File: config.mk
export PLATFORM = asap7
export DESIGN_NAME = ttc_intr_sched8
export DESIGN_NICKNAME = d
export VERILOG_FILES = /design/src/rtl/ttc_intr_sched8.sv
export SDC_FILE = /design/constraint.sdc
export NUM_CORES = 1
export LEC_CHECK = 0
export ABC_AREA = 1
export BUFFER_PORTS_ARGS = -buffer_cell BUFx2_ASAP7_75t_R
export CAP_MARGIN = 0
export CORE_MARGIN = 0.75
export CORE_UTILIZATION = 50
export CORNER = BC
export DETAILED_ROUTE_END_ITERATION = 6
export GPL_TIMING_DRIVEN = 0
export PLACE_DENSITY = 0.78
export SLEW_MARGIN = 10
export SYNTH_ARGS = -nofsm -noshare
export SYNTH_HDL_FRONTEND = slang
export SYNTH_SLANG_ARGS = --single-unit
File: constraint.sdc
# times in ps, capacitances in fF
create_clock -name pclk8 -period 190 [get_ports pclk8]
set_clock_uncertainty 10 [all_clocks]
set_input_delay 9.5 -clock pclk8 [delete_from_list [all_inputs] [get_ports pclk8]]
set_output_delay 9.5 -clock pclk8 [all_outputs]
set_load 2 [all_outputs]
File: src/rtl/ttc_intr_sched8.sv
// ttc_intr_sched8
// Round-robin interrupt scheduler for the timer/counter channels. Picks one
// enabled, requesting channel, presents its id and status snapshot to the CPU,
// pulses that channel's clear on acknowledge, and gives up on the grant if the
// CPU never answers. A short holdoff after each clear or timeout lets the
// channel's clear settle before the next arbitration.

module ttc_intr_sched8 #(
    parameter int NUM_CH      = 3,
    parameter int CH_W        = 2,
    parameter int ACK_TIMEOUT = 255,
    parameter int TO_W        = 8,
    parameter int HOLD_CYCLES = 2
) (
    input  logic                pclk8,
    input  logic                n_p_reset8,
    input  logic [NUM_CH-1:0]   irq_req8,
    input  logic [6*NUM_CH-1:0] irq_status8,
    input  logic                mask_wr8,
    input  logic [NUM_CH-1:0]   mask_wdata8,
    input  logic                cpu_ack8,
    output logic                cpu_irq8,
    output logic [CH_W-1:0]     cpu_vec8,
    output logic [5:0]          cpu_status8,
    output logic [NUM_CH-1:0]   clear_interrupt8,
    output logic                timeout8,
    output logic [NUM_CH-1:0]   mask_out8
);

    localparam int HC_W = (HOLD_CYCLES > 1) ? $clog2(HOLD_CYCLES) : 1;

    typedef enum logic [2:0] {
        S_IDLE,
        S_GRANT,
        S_WAIT_ACK,
        S_CLEAR,
        S_HOLD
    } state_t;

    state_t            state;
    logic [CH_W-1:0]   rr_ptr;
    logic [CH_W-1:0]   winner_q;
    logic [TO_W-1:0]   to_cnt;
    logic [HC_W-1:0]   hold_cnt;
    logic [NUM_CH-1:0] eligible;
    logic [CH_W-1:0]   rr_winner;
    logic              rr_found;

    assign eligible = irq_req8 & mask_out8;

    // Round-robin search starting just after the last granted channel
    always_comb begin
        int cand;
        rr_found  = 1'b0;
        rr_winner = '0;
        cand      = 0;
        for (int i = 1; i <= NUM_CH; i++) begin
            cand = int'(rr_ptr) + i;
            if (cand >= NUM_CH) begin
                cand = cand - NUM_CH;
            end
            if (!rr_found && eligible[cand]) begin
                rr_found  = 1'b1;
                rr_winner = CH_W'(cand);
            end
        end
    end

    // Scheduler FSM, enable mask and all registered outputs
    always_ff @(posedge pclk8) begin
        if (!n_p_reset8) begin
            state            <= S_IDLE;
            rr_ptr           <= CH_W'(NUM_CH - 1);
            winner_q         <= '0;
            to_cnt           <= '0;
            hold_cnt         <= '0;
            mask_out8        <= '0;
            cpu_irq8         <= 1'b0;
            cpu_vec8         <= '0;
            cpu_status8      <= '0;
            clear_interrupt8 <= '0;
            timeout8         <= 1'b0;
        end else begin
            if (mask_wr8) begin
                mask_out8 <= mask_wdata8;
            end
            clear_interrupt8 <= '0;
            timeout8         <= 1'b0;
            case (state)
                S_IDLE: begin
                    if (rr_found) begin
                        winner_q <= rr_winner;
                        state    <= S_GRANT;
                    end
                end
                S_GRANT: begin
                    cpu_vec8    <= winner_q;
                    cpu_status8 <= irq_status8[int'(winner_q)*6 +: 6];
                    rr_ptr      <= winner_q;
                    to_cnt      <= '0;
                    cpu_irq8    <= 1'b1;
                    state       <= S_WAIT_ACK;
                end
                S_WAIT_ACK: begin
                    if (cpu_ack8) begin
                        cpu_irq8         <= 1'b0;
                        clear_interrupt8 <= NUM_CH'(1) << cpu_vec8;
                        state            <= S_CLEAR;
                    end else if (to_cnt == TO_W'(ACK_TIMEOUT - 1)) begin
                        cpu_irq8 <= 1'b0;
                        timeout8 <= 1'b1;
                        hold_cnt <= '0;
                        state    <= (HOLD_CYCLES == 0) ? S_IDLE : S_HOLD;
                    end else begin
                        to_cnt <= to_cnt + 1'b1;
                    end
                end
                S_CLEAR: begin
                    hold_cnt <= '0;
                    state    <= (HOLD_CYCLES == 0) ? S_IDLE : S_HOLD;
                end
                S_HOLD: begin
                    if (hold_cnt == HC_W'(HOLD_CYCLES - 1)) begin
                        state <= S_IDLE;
                    end else begin
                        hold_cnt <= hold_cnt + 1'b1;
                    end
                end
                default: begin
                    state <= S_IDLE;
                end
            endcase
        end
    end

endmodule

* Word-level counts from Yosys, hierarchy flattened *
Cells that the tools add are included.

storage, ports and cells
  flip-flop bits (word level) = 32
  bits of input ports = 28
  output and inout port bits = 16
  word-level logic and storage cells = 89

cells by class
  add/subtract/negate cells = 8
  multiply operators = 1
  magnitude comparators = 6
  eq/ne operators = 11
  shifts and indexed selects = 2
  muxes and demuxes = 33
  bitwise gates (word level) = 3
  reduce and logical (&&, ||, !) cells = 14

operators with widths
  kind                                                                            count
  32-bit by 4-bit less-than comparator with 1-bit output (second input constant)  3
  32-bit 2-to-1 mux                                                               3
  18-bit by 6-bit variable part select with 6-bit output                          1
  8-bit 2-to-1 mux                                                                2
  8-bit one-hot mux with 2 select lines                                           1
  3-bit one-hot mux with 5 select lines                                           1
  1-bit 2-to-1 mux                                                                14
  3-bit 2-to-1 mux                                                                4
  3-bit AND reduction                                                             4
  3-bit by 2-bit subtractor with 4-bit output (second input constant)             3
  2-bit != test (second input constant)                                           5
  3-bit by 2-bit >= comparator with 1-bit output (second input constant)          3
  8-bit by 1-bit adder with 8-bit output (second input constant)                  1
  8-bit equality test (second input constant)                                     1
  2-bit by 2-bit adder with 3-bit output (second input constant)                  2
  1-bit binary-select mux with 2-bit select                                       3
  3-bit by 2-bit equality test with 1-bit output (second input constant)          2
  2-bit 2-to-1 mux                                                                3
  2-bit by 2-bit multiplier with 4-bit output (second input constant)             1
  2-bit AND reduction                                                             2
  2-bit by 1-bit adder with 3-bit output (second input constant)                  1
  3-bit AND                                                                       1
  3-bit by 1-bit equality test with 1-bit output (second input constant)          1
  3-bit equality test (second input constant)                                     1
  other kinds (12)                                                                15

* Depth between registers and ports, before layout *
Gate-level depths: netlist (run 1).

  word-level depth = 15
  mapped depth = 10
  mapped depth without buffers = 9

* Least setup slack after synthesis (run 1) *
No wires, ideal clock.

  kind = register to register
  from = register to_cnt[2]
  to = register to_cnt[4]
  setup time = 13.2 ps
  data arrival time = 168.3 ps
  data required time = 166.8 ps
  slack = -1.5 ps
  stages on the path, launching flop included = 9
  buffers on the path = 1
  period minus slack after synthesis = 191.5 ps
  path through = DFFHQNx1 NOR2x2 NAND3x1 NOR2x2 NOR2x2 NOR2x2 BUFx6f OR3x1 AOI21x1

between the ends
  longest elaborated chain between the ends = 4
  elaborated cells on any way between the ends = 7
  classes of those cells = add/sub (1); eq/ne (2); mux (3); reduce/logical (1)

RTL lines
  what                                    RTL line  text
  start, declared                         43        logic [TO_W-1:0] to_cnt;
  start signal, assigned                  115       to_cnt <= to_cnt + 1'b1;
  8-bit by 1-bit adder with 8-bit output  115
  8-bit 2-to-1 mux                        109       end else if (to_cnt == TO_W'(ACK_TIMEOUT - 1)) begin
  8-bit 2-to-1 mux                        105       if (cpu_ack8) begin
  8-bit one-hot mux with 2 select lines   89        case (state)

Several ways; a longest one is shown, not always the timed one. The select of a mux whose other input is x is not followed.
A chain may end at the register's enable or synchronous reset.

==> results of run 1 <==
[cell usage in the layout, fill, tap and decap left out, types with 2 or more instances in the layout]
| cell | n |
|---|---|
| NAND3x1 | 5 |
| INVx1 | 40 |
| NOR3x1 | 3 |
| AOI21x1 | 12 |
| OR3x1 | 4 |
| NAND2x1 | 29 |
| NOR2x2 | 6 |
| OA21x2 | 38 |
| XOR2x2 | 5 |
| INVx2 | 6 |
| NAND2x2 | 4 |
| NOR2x1 | 26 |
| AND3x1 | 9 |
| OAI21x1 | 13 |
| DFFHQNx2 | 2 |
| BUFx6f | 5 |
| BUFx4f | 3 |
| DFFHQNx1 | 29 |
| AND4x1 | 2 |
| BUFx2 | 89 |
| AND2x2 | 4 |
| AO21x1 | 6 |
| BUFx3 | 21 |
[registers in the layout (all words and copies together), names as in the netlist, 2 cells and up]
register	flops
cpu_vec8	2
cpu_status8	6
mask_out8	3
winner_q	2
to_cnt	8
state	3
clear_interrupt8	3
[metrics by stage]
stage | utilization (%) | instance area [sq um] | std cells | power (W)
after floorplan | - | 30.3 | 261 | 0.000906
after global placement | 59.6 | 35.1 | 360 | 0.000986
after detailed placement | 59.6 | 35.1 | 360 | 0.000991
after CTS | 68.4 | 40.2 | 418 | 0.00128
after global routing | 70.2 | 41.2 | 427 | 0.00136
final | 70.2 | 41.2 | 427 | 0.00132
[per-layer routing]
layer  share of wire, %  vias up  global-route usage [%]
M2                   40     1340                    19.3
M5                  2.4        0                    2.52
M6                    0        0                       0
M7                    0        -                       0
M4                  7.7       23                    2.98
M3                   49      116                    17.6
M1                    -     1049                       -
[Yosys cell counts]
cell type / number / area share (%)
AO21x1: 6 / 1.7
AND5x1: 1 / 0.38
AND2x2: 4 / 1.2
NOR3x1: 3 / 1.6
INVx8: 1 / 0.48
INVx1: 40 / 5.8
NOR2x2: 5 / 2.4
AOI21x1: 12 / 4.6
NAND3x1: 5 / 2.6
OAI21x1: 13 / 5.0
AOI211x1: 1 / 0.58
NAND2x1: 32 / 9.2
AND3x2: 1 / 0.34
OR4x1: 1 / 0.34
XOR2x1: 1 / 0.58
NAND2x2: 1 / 0.48
DFFHQNx1: 31 / 30
BUFx3: 2 / 0.58
OR5x1: 1 / 0.38
XOR2x2: 5 / 2.6
INVx2: 6 / 1.2
OA211x2: 1 / 0.38
INVx3: 1 / 0.24
OR3x1: 4 / 1.2
BUFx6f: 3 / 1.4
BUFx2: 4 / 0.96
AND4x1: 2 / 0.67
AND3x1: 9 / 2.6
OA21x2: 38 / 13
NOR2x1: 27 / 7.8
[worst min path at each step]
stage,cells after the start,end,from,slack (ps)
after floorplan,1,mask_out8[1],mask_wdata8[1],5
after global placement,2,mask_out8[2],mask_wdata8[2],16
after detailed placement,2,mask_out8[2],mask_wdata8[2],16
after CTS,4,state[1],cpu_ack8,2
after global routing,4,state[1],cpu_ack8,0.8
final,4,state[1],cpu_ack8,2
[kinds of logic after synthesis]
group,count (synthesis),synth area share (%)
buffers and inverters,57,10.6
AOI/OAI and AO/OA,71,25.1
DFF,31,29.8
and+or+nand+nor,96,31.2
xor gates and xnor gates,6,3.22
[power by group through the flow]
stage	logic, W	registers [W]	clock network [W]
finish	0.000741	0.000356	0.000223
global route	0.000774	0.000358	0.000231
CTS	0.000703	0.000354	0.000224
detailed placement	0.000624	0.000368	0
global placement	0.000618	0.000368	0
floorplan	0.000542	0.000364	0
[area by class of cell]
cell class | count | area share [%]
buffer | 8 | 2.05
clock buffer | 8 | 2.51
inverter | 48 | 5.66
multi-input combinational | 173 | 44.5
sequential | 31 | 22.0
tap | 56 | 3.96
timing repair buffer | 103 | 19.3
[critical path, cell delays in order (launching register included)]
cell,delay (ps)
DFFHQNx1,42
BUFx6f,19
BUFx3,16
NAND2x2,9
NOR2x1,10
NOR2x1,12
NAND2x2,12
NOR2x1,11
AOI21x1,15
OAI21x1,12
AOI21x1,10
[what timing repair did]
item / in CTS / in global routing
setup buffers: 14 / 9
setup endpoints to repair: 8 / 6
hold buffers: 37 / 0
resized for setup: 5 / 6
pin swaps: 2 / 8
endpoints found under the hold margin: 22 / 0
==> impl_metrics.tcl, run 1 <==
set metrics [dict create \
    status "finished clean" \
    wl_m4_um 48 \
    drt_pass1_iterations 2 \
    root_buffer "BUFx2" \
    area_delta_synth_final_pct 36.1 \
    fin_nets 398 \
    ios 44 \
    regArea_sq_um 9.07 \
    drive_gt1_share_pct 50.7 \
    power_frac_seq_pct 27.0 \
    syn_area_per_cell_sq_um 0.116 \
    setup_viol 0 \
    synth-seq-area-share_pct 29.8 \
    die_area_sq_um 86.2 \
    hp-class "primary input to flip-flop" \
    track_usage_pct 8.76 \
    clock_latency_ps 38 \
    tightest_slew_ps 73.2 \
    crit_path_end "winner_q[0]" \
    slew_viol_final 0 \
    row_count 28 \
    synthCells 261 \
    power.leakage_nw 27.9 \
    yosys_warnings 1 \
    intPower_w 0.000812 \
    drc 0 \
    clock-sinks 31 \
    post-route-min-period_ps 189 \
    wirelength_m2_um 251 \
    grt-ovfl-total 0 \
    relSlewSlack_pct 77.1 \
    r2r_slack_ps 1 \
    coreArea_sq_um 58.8 \
    critPathLaunchType "flip-flop" \
    yosysUniqueCellTypes 30 \
    crit_path_start "cpu_vec8[0]" \
    powerDensity_nw_per_um2 32000 \
    grt_pass1_wl_um 998 \
    cts_max_level 2 \
    cts_inserted_buffers 5 \
    multiInputGateArea_sq_um 18.4 \
    die_x_um 9.28 \
    syn_area_sq_um 30.3 \
    grt_setup_unrepaired "yes" \
    vias 2528 \
    hpwl_um 417 \
    wl_m3_um 304 \
    wl_um 620 \
    crit_arrival_ps 206 \
    die_y_um 9.28 \
    clockBufferDepth 2 \
    wl_per_cell_um 1.45 \
    synth_nets 289 \
    drv_cap 0 \
    hold_ws_ps 2.18 \
    r2r_cells 10 \
    cp_max_fo 6 \
    ys_ff_latch 31 \
    drtAntennaViolNets 0 \
    n_fill_cell 297 \
    grt_pass1_vias 2395 \
    timing.rr.start "cpu_vec8[0]" \
    n_antenna_cell 0 \
    max_freq_ghz 5.30 \
    p_clk_share_pct 16.9 \
    p_sw_share_pct 38.5 \
    p_sw_w 0.000509 \
    port_buffers 43 \
    worst-endpoint-required_ps 208 \
    fin_setup_tns_ps 0 \
    max-vdd-ir-drop_v 0.00847 \
    clk_pin_slew_worst_paths_ps 24 \
    drt_iter0_drc 40 \
    gp_congestion 0.521 \
    vias_per_cell 5.92 \
    timing.rr.end "winner_q[0]" \
    place_ws_ps -9.42 \
    hold_viol_final 0 \
    endpoint_kind "flip-flop" \
    cts_tree "done" \
    pwr-share-comb_pct 56.1 \
    min_period_over_period_pct 99.2 \
    initial_core_util_pct 51.5 \
    setup_slack_ps 1.49 \
    path_class "flip-flop to flip-flop" \
    grt_max_degree 20 \
]
(Power assumes the default switching activity.)
==> run 2, diff against run 1 <==
--- a/config.mk
+++ b/config.mk
@@ -13,7 +13,7 @@
 export CORNER = BC
 export DETAILED_ROUTE_END_ITERATION = 6
 export GPL_TIMING_DRIVEN = 0
-export PLACE_DENSITY = 0.78
+export PLACE_DENSITY = 0.74
 export SLEW_MARGIN = 10
 export SYNTH_ARGS = -nofsm -noshare
 export SYNTH_HDL_FRONTEND = slang
==> constraint.sdc (replaced) <==
# times in ps, capacitances in fF
create_clock -name pclk8 -period 240 [get_ports pclk8]
set_clock_uncertainty 10 [all_clocks]
set_input_delay 12 -clock pclk8 [delete_from_list [all_inputs] [get_ports pclk8]]
set_output_delay 12 -clock pclk8 [all_outputs]
set_load 2 [all_outputs]
==> run 2 against run 1 <==
Flip-flop and latch count unchanged. Routed wire length down 15%. Worst setup slack better by 34 ps. Sequential share of layout area up 1.8 points. Utilization down 5.5 points. Count of clock-buffer cells in the layout down 1. Maximum frequency down 8.0%. Register-to-register slack better by 34 ps. Worst hold slack worse by 0.64 ps. Global-route usage down 0.70 points. Non-clock buffer count down 29. Critical endpoint is now to_cnt[5]. Largest cell class unchanged.
==> impl_metrics.tcl, run 2 (synthesis results as in run 1) <==
set metrics [dict create \
    instances_no_fill 398 \
    drt_iter0_drc 9 \
    grt_max_degree 11 \
    grt_setup_unrepaired "no" \
    cp_max_fo 10 \
    min_period_over_period_pct 85.4 \
    drtAntennaViolNets 0 \
    vias_per_cell 5.72 \
    hpwl_um 396 \
    post-route-min-period_ps 205 \
    p_sw_share_pct 40.1 \
    tightest_slew_ps 71.0 \
    worst-endpoint-required_ps 255 \
    drv_cap 0 \
    gp_congestion 0.568 \
    powerDensity_nw_per_um2 24600 \
    relSlewSlack_pct 77.8 \
    port_buffers 43 \
    pwr-share-comb_pct 54.8 \
    cts_tree "done" \
    crit_path_frequent_cell "NOR2x2" \
    n_fill_cell 347 \
    place_inst 360 \
    initial_core_util_pct 51.5 \
    power.leakage_nw 24.1 \
    max-vdd-ir-drop_v 0.00668 \
    coreArea_sq_um 58.8 \
    crit_slowest_cell "DFFHQNx1" \
    timing.rr.end "to_cnt[5]" \
    endpoint_kind "flip-flop" \
    wl_um 529 \
    die_x_um 9.28 \
    hold_viol_final 0 \
    drc 0 \
    regArea_sq_um 9.04 \
    slowest_delay_ps 51 \
    power_frac_seq_pct 30.3 \
    clock-sinks 31 \
    clockBufferDepth 2 \
    n_antenna_cell 0 \
    crit_arrival_ps 220 \
    area_delta_synth_final_pct 25.6 \
    root_buffer "BUFx2" \
    drive_gt1_share_pct 44.7 \
    fin_util_pct 64.7 \
    timing.rr.start "to_cnt[6]" \
    row_count 28 \
    clk_pin_slew_worst_paths_ps 24 \
    drt_pass1_iterations 2 \
    crit_path_start "to_cnt[6]" \
    path_class "flip-flop to flip-flop" \
    ios 44 \
    grt_pass1_wl_um 904 \
    p_clk_share_pct 14.9 \
    die_y_um 9.28 \
    hp-class "primary input to flip-flop" \
    fin_setup_tns_ps 0 \
    setup_viol 0 \
    post_cts_resized 0 \
    fin_nets 369 \
    max_freq_ghz 4.88 \
    layout_common_cells "82 x BUFx2, 40 x INVx1, 38 x OA21x2" \
    die_area_sq_um 86.2 \
    clock_latency_ps 38 \
    worstPathCellList "INVx2 > NAND3x1 > NOR2x2 > NOR2x2 > NOR2x2 > BUFx6f > OR3x1 > AOI21x1" \
    reg_top3 "to_cnt (8), cpu_status8 (6)" \
    largest_reg_flops 8 \
    p_sw_w 0.000374 \
    layout_commonest_cell "BUFx2" \
    track_usage_pct 8.06 \
    intPower_w 0.000560 \
    slew_viol_final 0 \
    crit_path_end "to_cnt[5]" \
    multiInputGateArea_sq_um 18.0 \
    r2r_slack_ps 35 \
    wl_per_cell_um 1.33 \
    vias 2277 \
    regMostFlops "to_cnt" \
    status "finished clean" \
    grt-ovfl-total 0 \
    r2r_cells 8 \
    cts_inserted_buffers 5 \
    grt_pass1_vias 2236 \
    cts_max_level 2 \
    critPathLaunchType "flip-flop" \
]
[run 2: metrics by stage]
stage	cell area [sq um]	hold slack (ps)	worst slack (ps)	power (W)
final	38.0	1.54	35.1	0.000934
after global routing	38.0	0.0870	26.3	0.000969
after CTS	38.0	1.35	35.9	0.000937
after detailed placement	35.1	18.9	40.2	0.000782
after global placement	35.1	18.7	41.0	0.000780
after floorplan	30.3	7.12	48.5	0.000718
[run 2: worst max-delay path: cells and delay by family (launching register included)]
kind                   cells  cell delay (ps)
AO/OA/AOI/OAI              1                9
buffers and inverters      2               33
AND/OR/NAND/NOR            5               87
flip-flops                 1               51
[run 2: routing by layer]
metal	track usage [%]	routed length (um)	share of wire, %
M5	2.57	16	3.0
M6	0	0	0
M7	0	0	0
M3	15.8	254	48
M2	17.4	214	40
M4	3.40	44	8.3
[run 2: area by class of cell]
class	count	area share, %
multi-input combinational	173	47.4
sequential	31	23.8
timing repair buffer	73	14.0
inverter	48	6.09
tap	56	4.29
buffer	9	2.38
clock buffer	7	1.88
clock inverter	1	0.192
[run 2: power by group through the flow]
stage / clock network, W / registers, W / logic (W)
2_1_floorplan: 0 / 0.000288 / 0.000430
3_3_place_gp: 0 / 0.000291 / 0.000489
3_5_place_dp: 0 / 0.000291 / 0.000491
4_1_cts: 0.000141 / 0.000283 / 0.000513
5_1_grt: 0.000148 / 0.000285 / 0.000536
6_report: 0.000139 / 0.000283 / 0.000512
[run 2: repair_timing]
action	4_1_cts	5_1_grt
setup buffers	0	0
endpoints found under the hold margin	20	0
hold buffers	30	0
endpoints found under the setup margin	0	0
[run 2: worst min path at each step]
stage,start,to,slack [ps],depth (start not counted)
after CTS,cpu_ack8,clear_interrupt8[2],1,4
after global routing,irq_status8[0],cpu_status8[0],0.09,4
after detailed placement,mask_wdata8[1],mask_out8[1],19,2
after floorplan,mask_wdata8[1],mask_out8[1],7,1
final,cpu_ack8,clear_interrupt8[2],2,4
after global placement,mask_wdata8[2],mask_out8[2],19,2
==> run 3, diff against run 2 <==
--- a/config.mk
+++ b/config.mk
@@ -8,7 +8,6 @@
 export ABC_AREA = 1
 export BUFFER_PORTS_ARGS = -buffer_cell BUFx2_ASAP7_75t_R
 export CAP_MARGIN = 0
-export CORE_MARGIN = 0.75
 export CORE_UTILIZATION = 50
 export CORNER = BC
 export DETAILED_ROUTE_END_ITERATION = 6
==> run 3 against run 2 <==
Global-route usage decreased by 0.58 points. Routed wire length rose by 1.3%. Clock power fell by 4%. Combinational power barely moved. Utilization fell by 0.25 points. Sequential share of layout area is 0.26 points higher. First-iteration DRC count grew to 3.2 times the previous value. Final cell count decreased by 1.3%. Non-clock buffer count fell by 5. Final area fell by 1.1%.
==> impl_metrics.tcl, run 3 (synthesis results as in run 1) <==
set metrics [dict create \
    hp-start "mask_wr8" \
    cts_inserted_buffers 5 \
    place_inst 360 \
    critPathLaunchType "flip-flop" \
    cp_max_fo 10 \
    die_y_um 9.78 \
    port_buffers 43 \
    reg_top3 "to_cnt (8), cpu_status8 (6)" \
    drt_pass1_iterations 3 \
    hpwl_um 416 \
    place_ws_ps 38.4 \
    area_delta_synth_final_pct 24.2 \
    regMostFlops "to_cnt" \
    timing.rr.start "to_cnt[2]" \
    row_count 28 \
    n_antenna_cell 0 \
    max-vdd-ir-drop_v 0.00448 \
    worst-endpoint-required_ps 257 \
    clock-sinks 31 \
    wl_m3_um 259 \
    hold_viol_final 0 \
    track_usage_pct 7.48 \
    gp_congestion 0.559 \
    grt_pass1_wl_um 947 \
    ios 44 \
    hold_ws_ps 1.56 \
    post_cts_resized 0 \
    setup_viol 0 \
    crit_path_start "to_cnt[2]" \
    drv_cap 0 \
    grt_max_degree 11 \
    post-route-min-period_ps 206 \
    die_x_um 9.78 \
    multiInputGateArea_sq_um 18.0 \
    clock_latency_ps 37 \
    fin_nets 364 \
    wl_per_cell_um 1.36 \
    power.leakage_nw 23.8 \
    drive_gt1_share_pct 43.9 \
    powerDensity_nw_per_um2 24600 \
    min_period_over_period_pct 85.7 \
    relSlewSlack_pct 77.6 \
    cts_max_level 2 \
    fin_setup_tns_ps 0 \
    regArea_sq_um 9.04 \
    initial_core_util_pct 51.9 \
    clk_pin_slew_worst_paths_ps 22 \
    wl_um 536 \
    die_area_sq_um 95.7 \
    fin_util_pct 64.5 \
    status "finished clean" \
    layout_commonest_cell "BUFx2" \
    grt-ovfl-total 0 \
    grt_pass1_vias 2253 \
    largest_reg_flops 8 \
    hp-class "primary input to flip-flop" \
    path_class "flip-flop to flip-flop" \
    max_freq_ghz 4.86 \
    endpoint_kind "flip-flop" \
    coreArea_sq_um 58.4 \
    drt_iter0_drc 29 \
    postCtsSetupRepairBufs 0 \
    layout_common_cells "79 x BUFx2, 40 x INVx1, 38 x OA21x2" \
    crit_arrival_ps 223 \
    cts_tree "done" \
    n_fill_cell 351 \
    instances_no_fill 393 \
    tightest_slew_ps 71.7 \
    hold_buffers 25 \
    root_buffer "BUFx2" \
    setup_slack_ps 34.3 \
    vias 2205 \
    drc 0 \
    grt_setup_unrepaired "no" \
    drtAntennaViolNets 0 \
    vias_per_cell 5.61 \
    wl_m4_um 39 \
    clockBufferDepth 2 \
    slew_viol_final 0 \
    wirelength_m2_um 216 \
]
run 3: metal layers:
metal / GRT usage [%] / up-vias / part of all wire [%]
M7: 0 / - / 0
M6: 0 / 0 / 0
M5: 2.88 / 0 / 3.9
M4: 3.27 / 25 / 7.3
M3: 15.3 / 80 / 48
M2: 15.0 / 1119 / 40
M1: - / 981 / -
run 3: worst paths after layout:
check | end | slack [ps] | cells past startpoint
worst max-delay path | to_cnt[5] | 34 | 8
worst min-delay path | mask_out8[2] | 2 | 4
worst max register to register | to_cnt[5] | 34 | 8
worst min register to register | clear_interrupt8[0] | 38 | 1
run 3: worst max-delay path: stages (launching register included):
cell and delay, ps:
DFFHQNx1 52, NOR2x2 17, NAND3x1 16, NOR2x2 14, NOR2x2 18, NOR2x2 15
BUFx6f 19, OR3x1 22, AOI21x1 9
run 3: final cells by class:
cell class,instances,area share [%]
inverters,48,6.16
flip-flops and latches,31,24.0
plain buffers,9,2.40
well taps,56,4.34
repair buffers,68,13.2
clock buffers,8,1.98
multi-input cells,173,47.9
run 3: metrics by stage:
step | instance area [sq um] | power [W]
after floorplan | 30.3 | 0.000718
after global placement | 35.1 | 0.000781
after detailed placement | 35.1 | 0.000783
after CTS | 37.6 | 0.000931
after global routing | 37.6 | 0.000960
final | 37.6 | 0.000926
run 3: report_power, final:
| group | switching, W | internal (W) |
|---|---|---|
| Clock | 0.0000671 | 0.0000665 |
| Sequential | 0.0000255 | 0.000257 |
| Combinational | 0.000277 | 0.000233 |
| Total | 0.000370 | 0.000557 |
